**src/rtl/decoder_grant_arbiter_pkg.sv**
```systemverilog
// Shared types and the round-robin search used by decoder_grant_arbiter.
// Package name is dec_arb_pkg; imported by the arbiter top.
package dec_arb_pkg;

    localparam int NUM_REQ = 16;
    localparam int IDX_W   = 4;

    typedef enum logic [1:0] {
        ST_IDLE  = 2'd0,
        ST_GRANT = 2'd1,
        ST_GAP   = 2'd2
    } state_e;

    // Returns {found, idx}: first set request at ptr, ptr+1, ... wrapping mod 16.
    // Walking from the far end lets the nearest hit overwrite the others.
    function automatic logic [IDX_W:0] rr_pick(input logic [NUM_REQ-1:0] req,
                                               input logic [IDX_W-1:0]   ptr);
        logic [IDX_W:0]   res;
        logic [IDX_W-1:0] idx;
        res = '0;
        for (int i = NUM_REQ - 1; i >= 0; i--) begin
            idx = ptr + IDX_W'(i);
            if (req[idx]) begin
                res = {1'b1, idx};
            end
        end
        return res;
    endfunction

endpackage

```
**src/rtl/decoder_4to16.sv**
```systemverilog
// Plain 4-to-16 line decoder with enable; A is the MSB of the select.
// Output is all-zero while en_i is low.
module decoder_4to16 (
    input  logic        a_i,
    input  logic        b_i,
    input  logic        c_i,
    input  logic        d_i,
    input  logic        en_i,
    output logic [15:0] y_o
);

    logic [3:0] sel;

    assign sel = {a_i, b_i, c_i, d_i};

    always_comb begin
        y_o = 16'h0000;
        for (int i = 0; i < 16; i++) begin
            if (en_i && (sel == 4'(i))) begin
                y_o[i] = 1'b1;
            end
        end
    end

endmodule

```
**src/rtl/decoder_grant_arbiter.sv**
```systemverilog
// Round-robin arbiter sharing one decoder_4to16 among 16 requesters, with a
// one-cycle dead gap between owners. Define ARB_TIMEOUT_EN to add forced revoke.
module decoder_grant_arbiter
    import dec_arb_pkg::*;
#(
    parameter int MAX_HOLD = 16
) (
    input  logic               clk,
    input  logic               rst_n,
    input  logic               arb_en,
    input  logic [NUM_REQ-1:0] req,
    output logic [IDX_W-1:0]   gnt_idx,
    output logic               gnt_en,
    output logic [NUM_REQ-1:0] gnt,
    output logic               busy,
    output logic               timeout
);

    // Handshake: req[i] is a level held until the requester is done; gnt[i]
    // high means i owns the decoder. Dropping req[i] while granted ends the
    // ownership; gnt then reads zero for one GAP cycle before the next owner.

    if (MAX_HOLD < 2 || MAX_HOLD > 255) begin : g_bad_max_hold
        $error("decoder_grant_arbiter: MAX_HOLD must be in 2..255");
    end

    state_e           state_q, state_d;
    logic [IDX_W-1:0] gnt_idx_q, gnt_idx_d;
    logic [IDX_W-1:0] ptr_q, ptr_d;
    logic             gnt_en_q, gnt_en_d;
    logic             busy_q, busy_d;
    logic             timeout_q, timeout_d;
    logic [IDX_W:0]   pick;
    logic             hold_expired;

`ifdef ARB_TIMEOUT_EN
    logic [7:0] hold_cnt_q, hold_cnt_d;

    // Counter reads 0 on the first GRANT cycle because it is cleared outside GRANT.
    assign hold_cnt_d   = (state_q == ST_GRANT) ? hold_cnt_q + 8'd1 : 8'd0;
    assign hold_expired = (hold_cnt_q == 8'(MAX_HOLD - 1));

    always_ff @(posedge clk or negedge rst_n) begin
        if (!rst_n) begin
            hold_cnt_q <= 8'd0;
        end else begin
            hold_cnt_q <= hold_cnt_d;
        end
    end
`else
    assign hold_expired = 1'b0;
`endif

    assign pick = rr_pick(req, ptr_q);

    always_comb begin
        state_d   = state_q;
        gnt_idx_d = gnt_idx_q;
        ptr_d     = ptr_q;
        timeout_d = 1'b0;
        case (state_q)
            ST_IDLE: begin
                if (arb_en && pick[IDX_W]) begin
                    state_d   = ST_GRANT;
                    gnt_idx_d = pick[IDX_W-1:0];
                end
            end
            ST_GRANT: begin
                if (!req[gnt_idx_q]) begin
                    state_d = ST_GAP;
                    ptr_d   = gnt_idx_q + 4'd1;
                end else if (hold_expired) begin
                    state_d   = ST_GAP;
                    ptr_d     = gnt_idx_q + 4'd1;
                    timeout_d = 1'b1;
                end
            end
            ST_GAP: begin
                // ptr_q was already advanced past the previous owner on entry.
                if (arb_en && pick[IDX_W]) begin
                    state_d   = ST_GRANT;
                    gnt_idx_d = pick[IDX_W-1:0];
                end else begin
                    state_d = ST_IDLE;
                end
            end
            default: begin
                state_d = ST_IDLE;
            end
        endcase
        gnt_en_d = (state_d == ST_GRANT);
        busy_d   = (state_d != ST_IDLE);
    end

    always_ff @(posedge clk or negedge rst_n) begin
        if (!rst_n) begin
            state_q   <= ST_IDLE;
            gnt_idx_q <= '0;
            ptr_q     <= '0;
            gnt_en_q  <= 1'b0;
            busy_q    <= 1'b0;
            timeout_q <= 1'b0;
        end else begin
            state_q   <= state_d;
            gnt_idx_q <= gnt_idx_d;
            ptr_q     <= ptr_d;
            gnt_en_q  <= gnt_en_d;
            busy_q    <= busy_d;
            timeout_q <= timeout_d;
        end
    end

    decoder_4to16 u_dec (
        .a_i  (gnt_idx_q[3]),
        .b_i  (gnt_idx_q[2]),
        .c_i  (gnt_idx_q[1]),
        .d_i  (gnt_idx_q[0]),
        .en_i (gnt_en_q),
        .y_o  (gnt)
    );

    assign gnt_idx = gnt_idx_q;
    assign gnt_en  = gnt_en_q;
    assign busy    = busy_q;
`ifdef ARB_TIMEOUT_EN
    assign timeout = timeout_q;
`else
    assign timeout = 1'b0;
`endif

endmodule

```
**config.mk**
```make
export PLATFORM = ihp-sg13g2
export DESIGN_NAME = decoder_grant_arbiter
export DESIGN_NICKNAME = d
export VERILOG_FILES = /design/src/rtl/decoder_grant_arbiter_pkg.sv /design/src/rtl/decoder_4to16.sv /design/src/rtl/decoder_grant_arbiter.sv
export SDC_FILE = /design/constraint.sdc
export NUM_CORES = 1
export LEC_CHECK = 0
export ABC_AREA = 1
export BUFFER_PORTS_ARGS = -buffer_cell sg13g2_buf_1
export CAP_MARGIN = 10
export CORE_MARGIN = 20
export CORE_UTILIZATION = 50
export DETAILED_ROUTE_END_ITERATION = 6
export GPL_TIMING_DRIVEN = 0
export PLACE_DENSITY = 0.82
export SYNTH_ARGS = -nofsm -noshare
export SYNTH_HDL_FRONTEND = slang
export SYNTH_SLANG_ARGS = --single-unit
export TNS_END_PERCENT = 30
```
**constraint.sdc**
```tcl
create_clock -name clk -period 5.48 [get_ports clk]
set_input_delay 0 -clock clk [delete_from_list [all_inputs] [get_ports clk]]
set_output_delay 0 -clock clk [all_outputs]
set_load 0.01 [all_outputs]
```
Word-level counts from Yosys, hierarchy flattened

Cells that the tools add are included.

Add/subtract/negate cells: 16
Magnitude comparators: 17
Equality and inequality tests: 18
Mux-type cells: 71
Bitwise gates (word level): 1
Reduce and logical (&&, ||, !) cells: 23

Operators with widths:

| operator                                             | number |
|---|---|
| < comparator 4 x 5 -> 1 bit (second input constant)  | 17 |
| 2-to-1 mux 5 bit                                     | 16 |
| binary-select mux 1 bit (select 4 bit)               | 17 |
| 2-to-1 mux 1 bit                                     | 34 |
| adder 4 bit (second input constant)                  | 8 |
| equality test 4 bit (second input constant)          | 8 |
| logical AND 1 bit                                    | 17 |
| adder 4 x 3 -> 4 bit (second input constant)         | 4 |
| equality test 4 x 3 -> 1 bit (second input constant) | 4 |
| adder 4 x 1 -> 4 bit (second input constant)         | 2 |
| adder 4 x 2 -> 4 bit (second input constant)         | 2 |
| equality test 4 x 2 -> 1 bit (second input constant) | 2 |
| one-hot mux 2 bit (3 select lines)                   | 1 |
| equality test 2 x 1 -> 1 bit (second input constant) | 2 |
| equality test 4 x 1 -> 1 bit (second input constant) | 1 |
| logical NOT 4 bit                                    | 1 |
| 2-to-1 mux 2 bit                                     | 2 |
| 2-to-1 mux 4 bit                                     | 1 |
| AND reduction 2 bit                                  | 2 |
| equality test 2 bit (second input constant)          | 1 |
| logical NOT 2 bit                                    | 1 |
| nonzero test 2 bit                                   | 1 |
| OR reduction 2 bit                                   | 1 |
| inverter 1 bit                                       | 1 |

Flip-flop bits (word level): 12
Bits of input ports: 19
Output and inout bits: 23

Depth between registers and ports, before layout

Gate-level depths: netlist (run 1).

Depth after elaboration: 23
Depth in mapped cells: 28
Gate-level depth less buffers: 26

Modules after synthesis

A second synthesis (run 1) with hierarchy kept.

Cell total of the unflattened synthesis: 446
Area total of the unflattened synthesis: 4216.6 um^2

By module, submodules not included:

| module                | instances | cells an instance | area an instance (um^2) |
|---|---|---|---|
| decoder_grant_arbiter | 1         | 414               | 3977.1 |
| decoder_4to16         | 1         | 32                | 239.5 |

Worst setup path after synthesis (run 1)

OpenSTA, ideal clock, no wires.

Path type: reg2reg
Start: reg ptr_q[0]
End: reg gnt_idx_q[0] (netlist: gnt_idx[0])
Data arrival time: 1.600 ns
Data required time: 5.358 ns
Path slack: 3.759 ns
Cell stages (with the launch flop): 23
Period minus slack after synthesis: 1.721 ns
Cells stage by stage: dfrbpq_1 buf_16 xor2_1 buf_4 nand2_1 a21oi_1 nor2_2 nor2_2 nand2b_2 buf_8 a21oi_2 o21ai_1 nand2_1 nand2_1 nand2_2 nand2_2 nand2_1 nand2_2 nand2_2 nand2_2 nand2b_2 a21oi_2 a21oi_2

Word-level cells in the longest chain between the ends: 21
Elaborated cells between the ends (all ways): 65

Ends and longest elaborated chain:

| item                                   | line                                                     | text |
|---|---|---|
| start, declared                        | decoder_grant_arbiter.sv:29                              | `logic [IDX_W-1:0] ptr_q, ptr_d;` |
| start signal, assigned                 | decoder_grant_arbiter.sv:106                             | `ptr_q <= ptr_d;` |
| adder 4 bit                            | decoder_grant_arbiter_pkg.sv:22                          | `idx = ptr + IDX_W'(i);` |
| binary-select mux 1 bit (select 4 bit) | decoder_grant_arbiter_pkg.sv:23                          | `if (req[idx]) begin` |
| 2-to-1 mux 1 bit (not written as such) | decoder_grant_arbiter_pkg.sv:23                          |  |
| 2-to-1 mux 5 bit (15 in a row)         | decoder_grant_arbiter_pkg.sv:23                          |  |
| 2-to-1 mux 5 bit *                     | decoder_grant_arbiter_pkg.sv:23                          |  |
| logical AND 1 bit                      | decoder_grant_arbiter.sv:63, decoder_grant_arbiter.sv:80 |  |
| AND reduction 2 bit (no line)          | --                                                       |  |
| end signal, assigned                   | decoder_grant_arbiter.sv:105                             | `gnt_idx_q <= gnt_idx_d;` |
| end, declared                          | decoder_grant_arbiter.sv:28                              | `logic [IDX_W-1:0] gnt_idx_q, gnt_idx_d;` |

Every way passes the cells marked *; elsewhere a longest branch is shown, timed or not. The select of a mux whose other input is x is not followed.
A chain may end at the register's enable or synchronous reset.

Worst setup path in the final report (run 1)

Start: reg ptr_q[1]
End: reg gnt_idx_q[2] (netlist: gnt_idx[2])

The elaborated chain is that of the path after synthesis.

==> results of run 1 <==
-- stage by stage --
step                std cells  utilization (%)  hold WS, ps  cell area [sq um]  worst slack (ps)
floorplan                 457                -        97.01               4549              3759
global placement          497            56.12        237.9               4839              3479
detailed placement        510            57.22        240.7               4933              3064
CTS                       514            57.79        67.89               4982              3040
global route              514            57.79        73.64               4982              2826
finish                    514            57.79        69.04               4982              2986
-- placed cells by master, fill, tap and decap left out, types with 8 or more instances in the layout --
cell type / count
nand2_1: 128
o21ai_1: 9
a22oi_1: 9
nand2_2: 45
nor2_2: 11
buf_1: 61
inv_1: 32
a21oi_1: 42
dfrbpq_1: 11
nor2_1: 53
nand3_1: 47
buf_4: 8
xnor2_1: 9
-- how the worst max path moves through the flow --
stage | to | cells after the start
after floorplan | gnt_idx[0] | 22
after global placement | gnt_idx[2] | 26
after detailed placement | gnt_idx[2] | 27
after CTS | gnt_idx[2] | 27
after global routing | gnt_idx[0] | 17
final | gnt_idx[2] | 27
-- per-layer routing --
layer / global-route usage [%] / vias up
Metal5: 0 / -
Metal3: 12.37 / 107
Metal1: - / 1576
Metal2: 22.70 / 1359
Metal4: 0 / 4
-- sequential cells by signal, indices dropped and copies added, names as in the netlist --
signal / count
gnt_idx: 4
state_q: 2
busy: 1
ptr_q: 4
-- kinds of logic after synthesis --
| family | count (synthesis) |
|---|---|
| and+or+nand+nor | 308 |
| AOI/OAI and AO/OA | 66 |
| buffers and inverters | 61 |
| DFF | 11 |
| xor gates and xnor gates | 10 |
| other | 1 |
-- final cells by class --
| type | instances | area, sq um |
|---|---|---|
| fillers | 524 | 3640 |
| multi-input cells | 384 | 3402 |
| flip-flops and latches | 11 | 538.9 |
| repair buffers | 53 | 384.7 |
| plain buffers | 23 | 373.8 |
| inverters | 38 | 226.8 |
| clock buffers | 3 | 43.55 |
| tie cells | 1 | 7.258 |
| clock inverters | 1 | 5.443 |
==> metrics, run 1 <==
1st-iter DRT viols between 200 and 250; final hold viol count 0; number of gates resized after CTS 0; CP endpoint kind flip-flop; synthesis-stage register bit count 11; Vias/cell between 5 and 6; final WL about 11,000 um; I/O pin count 42; final slew viol count 0; Crit Path Max Fanout 8; CP Class flip-flop to flip-flop; RePlAce Congestion between 0.4 and 0.5; Ys Warns 1; DR WL Metal4 approximately 610 um; Worst-Skew Late Latency 170 ps; clock tree buffer depth 2; post-DP HPWL roughly 9400 um; Reg2Reg Capture Point gnt_idx[2]; max layer used Metal5; Tapcells 0; proportion of layout cells with a drive suffix above 1 about 18%; root buf cell buf_4; syn avg cell area ~10 sq um; sum of buffers and inverters on the critical path 4; status complete, no violations; Core ar. ~8600 sq um; mapped cell area around 4500 sq um; largest net degree at the start of global routing 9; Tcrit/Tclk final 45.51%; H-tree depth 1; hold_buf cts 0; post-CTS repair timing setup buffer count 0; Synth top cells by count nand2_1 (128), nor2_1 (53), nand3_1 (47); CTS buffer count 3; register area share after synthesis 11.85%; Yosys cell types 33; worst min path class input port to async pin; mux contribution to synthesized area 0%; Fin Clk Skew between 0.4 and 0.5 ps; post-route ant nets 0; FP Rows 24; vias in the first global route about 2,900; Ant. Diodes 0; Register-to-Register Path Depth 27; crit path launch ptr_q[1]; Crit Reg-Reg Startpoint ptr_q[1]; die area about 18,000 sq um; main flop type after synthesis dfrbpq_1; Area contributors post-synth nand2_1 (20%), dfrbpq_1 (12%), nand2_2 (11%); final setup vio count 0; CP max-delay cell xor2_1; Metal2 wire length 5728 um; Worst-path clk slew about 40 ps; unrepaired setup endpoints after global routing no; Synth Instances 457; Simple-Gate Fraction of Synth Area about 57%; crit-path leading delay family simple AND/OR/NAND/NOR gates; Slew headroom between 80% and 90%; setup TNS 0 ps; Tmin final ~2500 ps; Arr. time, crit path about 2600 ps; Congestion Overflow GR 0; Most common cell on crit path nand2_2; Slew @ Worst Pin around 410 ps; DRC 0; Port Buffers 40; clock sinks 11; first-pass GRT wire length around 18,000 um; routed wl Metal3 around 4600 um; TritonCTS clock tree done; slowest stage delay, CP between 200 and 300 ps; initial antenna violation count 0; Initial Utilization a little over half; max-cap violation count 0; count leader, synth nand2_1; Vert. Die Dim between 100 and 150 um; largest family of logic cells by synthesized area simple AND/OR/NAND/NOR gates; die width 135.4 um; WL/cell between 20 and 25 um; nets@finish 534; area growth from synthesis to layout 9.533%; All-Layer GR Usage 8.442%; internal reg-to-reg setup slack ~3000 ps; max-fanout violation count 0; post-synth top area share about 20%; XOR/XNOR Fraction of Synth Area under 10%; Vias 3,046; fmax 401.0 MHz; DRT Pass-1 Iters 4; critical path launch point type flip-flop; Post-Syn Nets 476; CP required between 5000 and 6000 ps; post-synthesis compound-gate area fraction approximately 14%; Synth area leader nand2_1
Power of run 1 is left out: the tool's default activity adds up to more than one toggle a clock period on the data nets, which glitch-free logic cannot reach.
==> inputs of run 2 (changes only) <==
Clock period 5.48 ns to 2.3 ns, I/O delays scaled along.
==> metrics, run 2 (synthesis gave the netlist of run 1 again) <==
post-DP HPWL between 9000 and 10,000 um; largest net degree at the start of global routing 9; FP Rows 24; fmax 464.1 MHz; routed wl Metal3 4656 um; Ant. Diodes 0; status complete, no violations; area growth from synthesis to layout 11.25%; most frequent cells in the layout nand2_1 (128), buf_1 (58), nor2_1 (52), nand3_1 (47), nand2_2 (45); setup TNS 0 ps; CP endpoint kind flip-flop; DRT Pass-1 Iters 5; worst min path class input port to async pin; max-cap violation count 0; slowest stage delay, CP roughly 200 ps; critical-path cell list buf_16 > buf_4 > inv_2 > buf_4 > buf_2 > nand3_1 > nand2_1 > nand2_1 > nand3_1 > nor2b_2 > inv_1 > nor4_2 > nand4_1 > nand3_1 > buf_8 > inv_1 > nor2_1 > a21oi_2; hold_buf cts 0; FILL cells approximately 510; critical path launch point type flip-flop; Final Util about three fifths; nets@finish between 500 and 600; Vert. Die Dim 135.4 um; DRC 0; Initial Utilization 52.76%; Vias slightly above 3,000; clock sinks 11; Arr. time, crit path 2210 ps; TritonCTS clock tree done; clock tree buffer depth 2; Reg area between 500 and 600 sq um; WL/cell roughly 22 um; root buf cell buf_4; initial antenna violation count 0; first-pass GRT wire length around 18,000 um; proportion of layout cells with a drive suffix above 1 approximately a fifth; Hold WS approximately 65 ps; Tmin final ~2200 ps; vias in the first global route roughly 2,900; area of the multi-input gates approximately 3400 sq um; Worst-path clk slew 40 ps; final slew viol count 0; All-Layer GR Usage between 8 and 9%; Tcrit/Tclk final approximately 94%; post-route ant nets 0; RePlAce Congestion 0.4716; Crit Path Max Fanout 8; I/O pin count 42; Slew @ Worst Pin a little over 400 ps; final WL around 11,000 um; Final Non-Filler Cells between 500 and 600; CP Class flip-flop to flip-flop; placed cells 510; Tapcells 0; Port Buffers 40; CTS buffer count 3; Metal2 wire length 5673 um; CP max-delay cell dfrbpq_2; final setup vio count 0; max-fanout violation count 0; Vias/cell approximately 6.0; final hold viol count 0; Worst-Skew Late Latency 170 ps; Core ar. 8622 sq um; die area between 15,000 and 20,000 sq um; Congestion Overflow GR 0; 1st-iter DRT viols between 200 and 250; H-tree depth 1; Fin Clk Skew roughly 0.7 ps; Most common cell on crit path nand3_1; DR WL Metal4 between 800 and 900 um; die width around 140 um; most common cell after layout, fill and taps aside nand2_1; CP required about 2400 ps; Slew headroom between 80 and 90%
run 2: cell type report:
type,count,share of cell area [%]
repair buffers,57,8.641
plain buffers,23,7.386
multi-input cells,384,67.59
tie cells,1,0.1434
clock buffers,3,0.8605
clock inverters,1,0.1076
inverters,38,4.589
flip-flops and latches,11,10.68
run 2: routing by layer:
metal,vias up,GRT usage (%),part of all wire (%)
Metal4,2,0,7.5
Metal1,1583,-,-
Metal2,1361,22.83,51
Metal5,-,0,0.37
Metal3,138,12.35,42
run 2: per-stage QoR:
| stage | instance area [sq um] | setup WS [ps] |
|---|---|---|
| after floorplan | 4549 | 578.8 |
| after global placement | 4839 | 298.7 |
| after detailed placement | 4933 | -115.7 |
| after CTS | 5000 | 7.902 |
| after global routing | 5060 | -26.60 |
| final | 5060 | 145.3 |
run 2: worst paths after layout:
check	from	slack (ps)	endpoint	depth (start not counted)
max in group asynchronous	rst_n	1940	gnt_idx[3]	2
worst max register to register	ptr_q[1]	150	gnt_idx[0]	18
worst min register to register	state_q[1]	350	busy	2
min in group clk	arb_en	130	gnt_idx[3]	4
worst max-delay path	ptr_q[1]	150	gnt_idx[0]	18
worst min-delay path	rst_n	60	ptr_q[1]	1
run 2: timing repair:
action,4_1_cts,5_1_grt
setup buffers,1,3
endpoints found under the hold margin,0,0
gates resized for setup,5,10
pin swaps,1,5
setup endpoints to repair,5,6
run 2: worst max-delay path: cells and delay by family (launching register included):
| kind | cells | cell delay, ps |
|---|---|---|
| and+or+nand+nor | 9 | 1050 |
| DFF | 1 | 200 |
| AOI/OAI and AO/OA | 1 | 40 |
| buffers and inverters | 8 | 740 |
Power of run 2 is left out for the same reason.
==> inputs of run 3 (changes only) <==
Settings changed: BUFFER_PORTS_ARGS -buffer_cell sg13g2_buf_1 to unset, CELL_PAD_IN_SITES_DETAIL_PLACEMENT set to 0, CELL_PAD_IN_SITES_GLOBAL_PLACEMENT set to 1, CORE_UTILIZATION 50 to 48, DONT_BUFFER_PORTS set to 1, PLACE_DENSITY 0.82 to 0.95.
==> metrics, run 3 (synthesis gave the netlist of run 1 again) <==
Slew headroom between 80% and 90%; critical path launch point type flip-flop; worst slack, placed -97.07 ps; Reg area ~540 sq um; CTS buffer count 3; Fin Clk Skew around 0.93 ps; CP Class flip-flop to flip-flop; vias in the first global route 2,839; H-tree depth 1; Metal2 wire length slightly below 6000 um; Vert. Die Dim around 140 um; DR WL Metal4 between 500 and 600 um; placed cells roughly 470; status complete, no violations; clock tree buffer depth 2; unrepaired setup endpoints after global routing no; Port Buffers 0; clock sinks 11; max-fanout violation count 0; Tmin final approximately 2100 ps; FILL cells 600; Crit Path Max Fanout 8; Worst-path clk slew 40 ps; Final WS setup between 200 and 250 ps; final WL ~11,000 um; WL/cell around 23 um; first-pass GRT wire length around 18,000 um; max-cap violation count 0; DRT Pass-1 Iters 4; final slew viol count 0; final hold viol count 0; CP required 2350 ps; Ant. Diodes 0; Final Non-Filler Cells between 400 and 500; internal reg-to-reg setup slack 210 ps; Arr. time, crit path ~2100 ps; I/O pin count 42; most common cell after layout, fill and taps aside nand2_1; DRC 0; TritonCTS clock tree done; Tcrit/Tclk final just over 90%; routed wl Metal3 a little over 5000 um; initial antenna violation count 0; Congestion Overflow GR 0; Vias/cell ~6; Tapcells 0; post-route ant nets 0; Slew @ Worst Pin 299.5 ps; largest net degree at the start of global routing 12; die width ~140 um; Initial Utilization 49.64%; final setup vio count 0; Hold WS 55.04 ps; Vias approximately 3,000; proportion of layout cells with a drive suffix above 1 between 20% and 30%; worst min path class input port to flip-flop; Core ar. roughly 9200 sq um; Worst-Skew Late Latency approximately 170 ps; area growth from synthesis to layout 6.382%; 1st-iter DRT viols around 140; post-DP HPWL approximately 9500 um; nets@finish between 500 and 600; RePlAce Congestion between 0.5 and 0.6; FP Rows 25; CP endpoint kind flip-flop; area of the multi-input gates 3413 sq um; All-Layer GR Usage between 8 and 9%; most frequent cells in the layout nand2_1 (128), nor2_1 (51), nand3_1 (47), nand2_2 (45), a21oi_1 (42); fmax 478.0 MHz; root buf cell buf_4; die area 18,860 sq um
run 3: cell count changes in the layout (fill, tap and decap cells not counted):
cell / before / now
buf_1: 58 / 23
buf_4: 10 / 12
inv_1: 31 / 29
inv_2: 5 / 7
buf_2: 9 / 8
dlygate4sd3_1: 0 / 1
nor2_1: 52 / 51
nor2_2: 12 / 13
nor4_1: 1 / 2
nor4_2: 1 / 0
run 3: final timing paths:
kind,startpoint,endpoint,cells after the start
worst max-delay path,ptr_q[2],gnt_idx[0],24
worst min-delay path,arb_en,busy,3
worst max register to register,ptr_q[2],gnt_idx[0],24
worst min register to register,state_q[1],busy,2
max in group asynchronous,rst_n,busy,2
min in group asynchronous,rst_n,ptr_q[1],1
run 3: per-layer routing:
layer   vias to the layer above  part of all wire, %  global-route usage (%)
Metal1                     1516                    -                       -
Metal2                     1342                   51                   20.30
Metal3                      105                   45                   12.88
Metal4                        2                  4.6                       0
Metal5                        -                0.097                       0
run 3: what timing repair did:
| action | 4_1_cts | 5_1_grt |
|---|---|---|
| setup buffers | 0 | 10 |
| endpoints found under the setup margin | 5 | 6 |
| cloned | 0 | 0 |
| resized for setup | 5 | 14 |
| endpoints found under the hold margin | 11 | 0 |
| hold buffers | 1 | 0 |
| pin swaps | 1 | 11 |
run 3: area by class of cell:
cell class / count / share of cell area (%)
multi-input combinational: 384 / 70.53
sequential: 11 / 11.17
buffer: 23 / 7.724
inverter: 38 / 4.874
timing repair buffer: 24 / 4.537
clock buffer: 3 / 0.8999
tie: 1 / 0.1500
clock inverter: 1 / 0.1125
run 3: stage by stage:
stage | utilization [%] | cell area [sq um] | setup TNS (ps)
final | 52.81 | 4839 | 0
after detailed placement | 50.59 | 4636 | -402.5
after global placement | 49.64 | 4549 | 0
after global routing | 52.81 | 4839 | 0
after floorplan | - | 4549 | 0
after CTS | 51.45 | 4714 | 0
run 3: worst max-delay path: stages (launching register included):
cell	delay, ps
dfrbpq_1	220
buf_8	90
buf_2	140
nand2_1	100
nor2b_1	90
buf_2	130
inv_2	100
nand2_1	90
nand3_1	90
nand2_2	110
buf_1	90
nand2_1	50
a21oi_2	60
o21ai_1	90
nand2_1	60
nand2_1	50
nand2_2	50
nand2_2	30
nand2_1	60
nand2_2	40
nand2_2	50
nand2_2	40
nand2b_2	50
a21oi_2	70
a21oi_2	60
Power of run 3 is left out for the same reason.
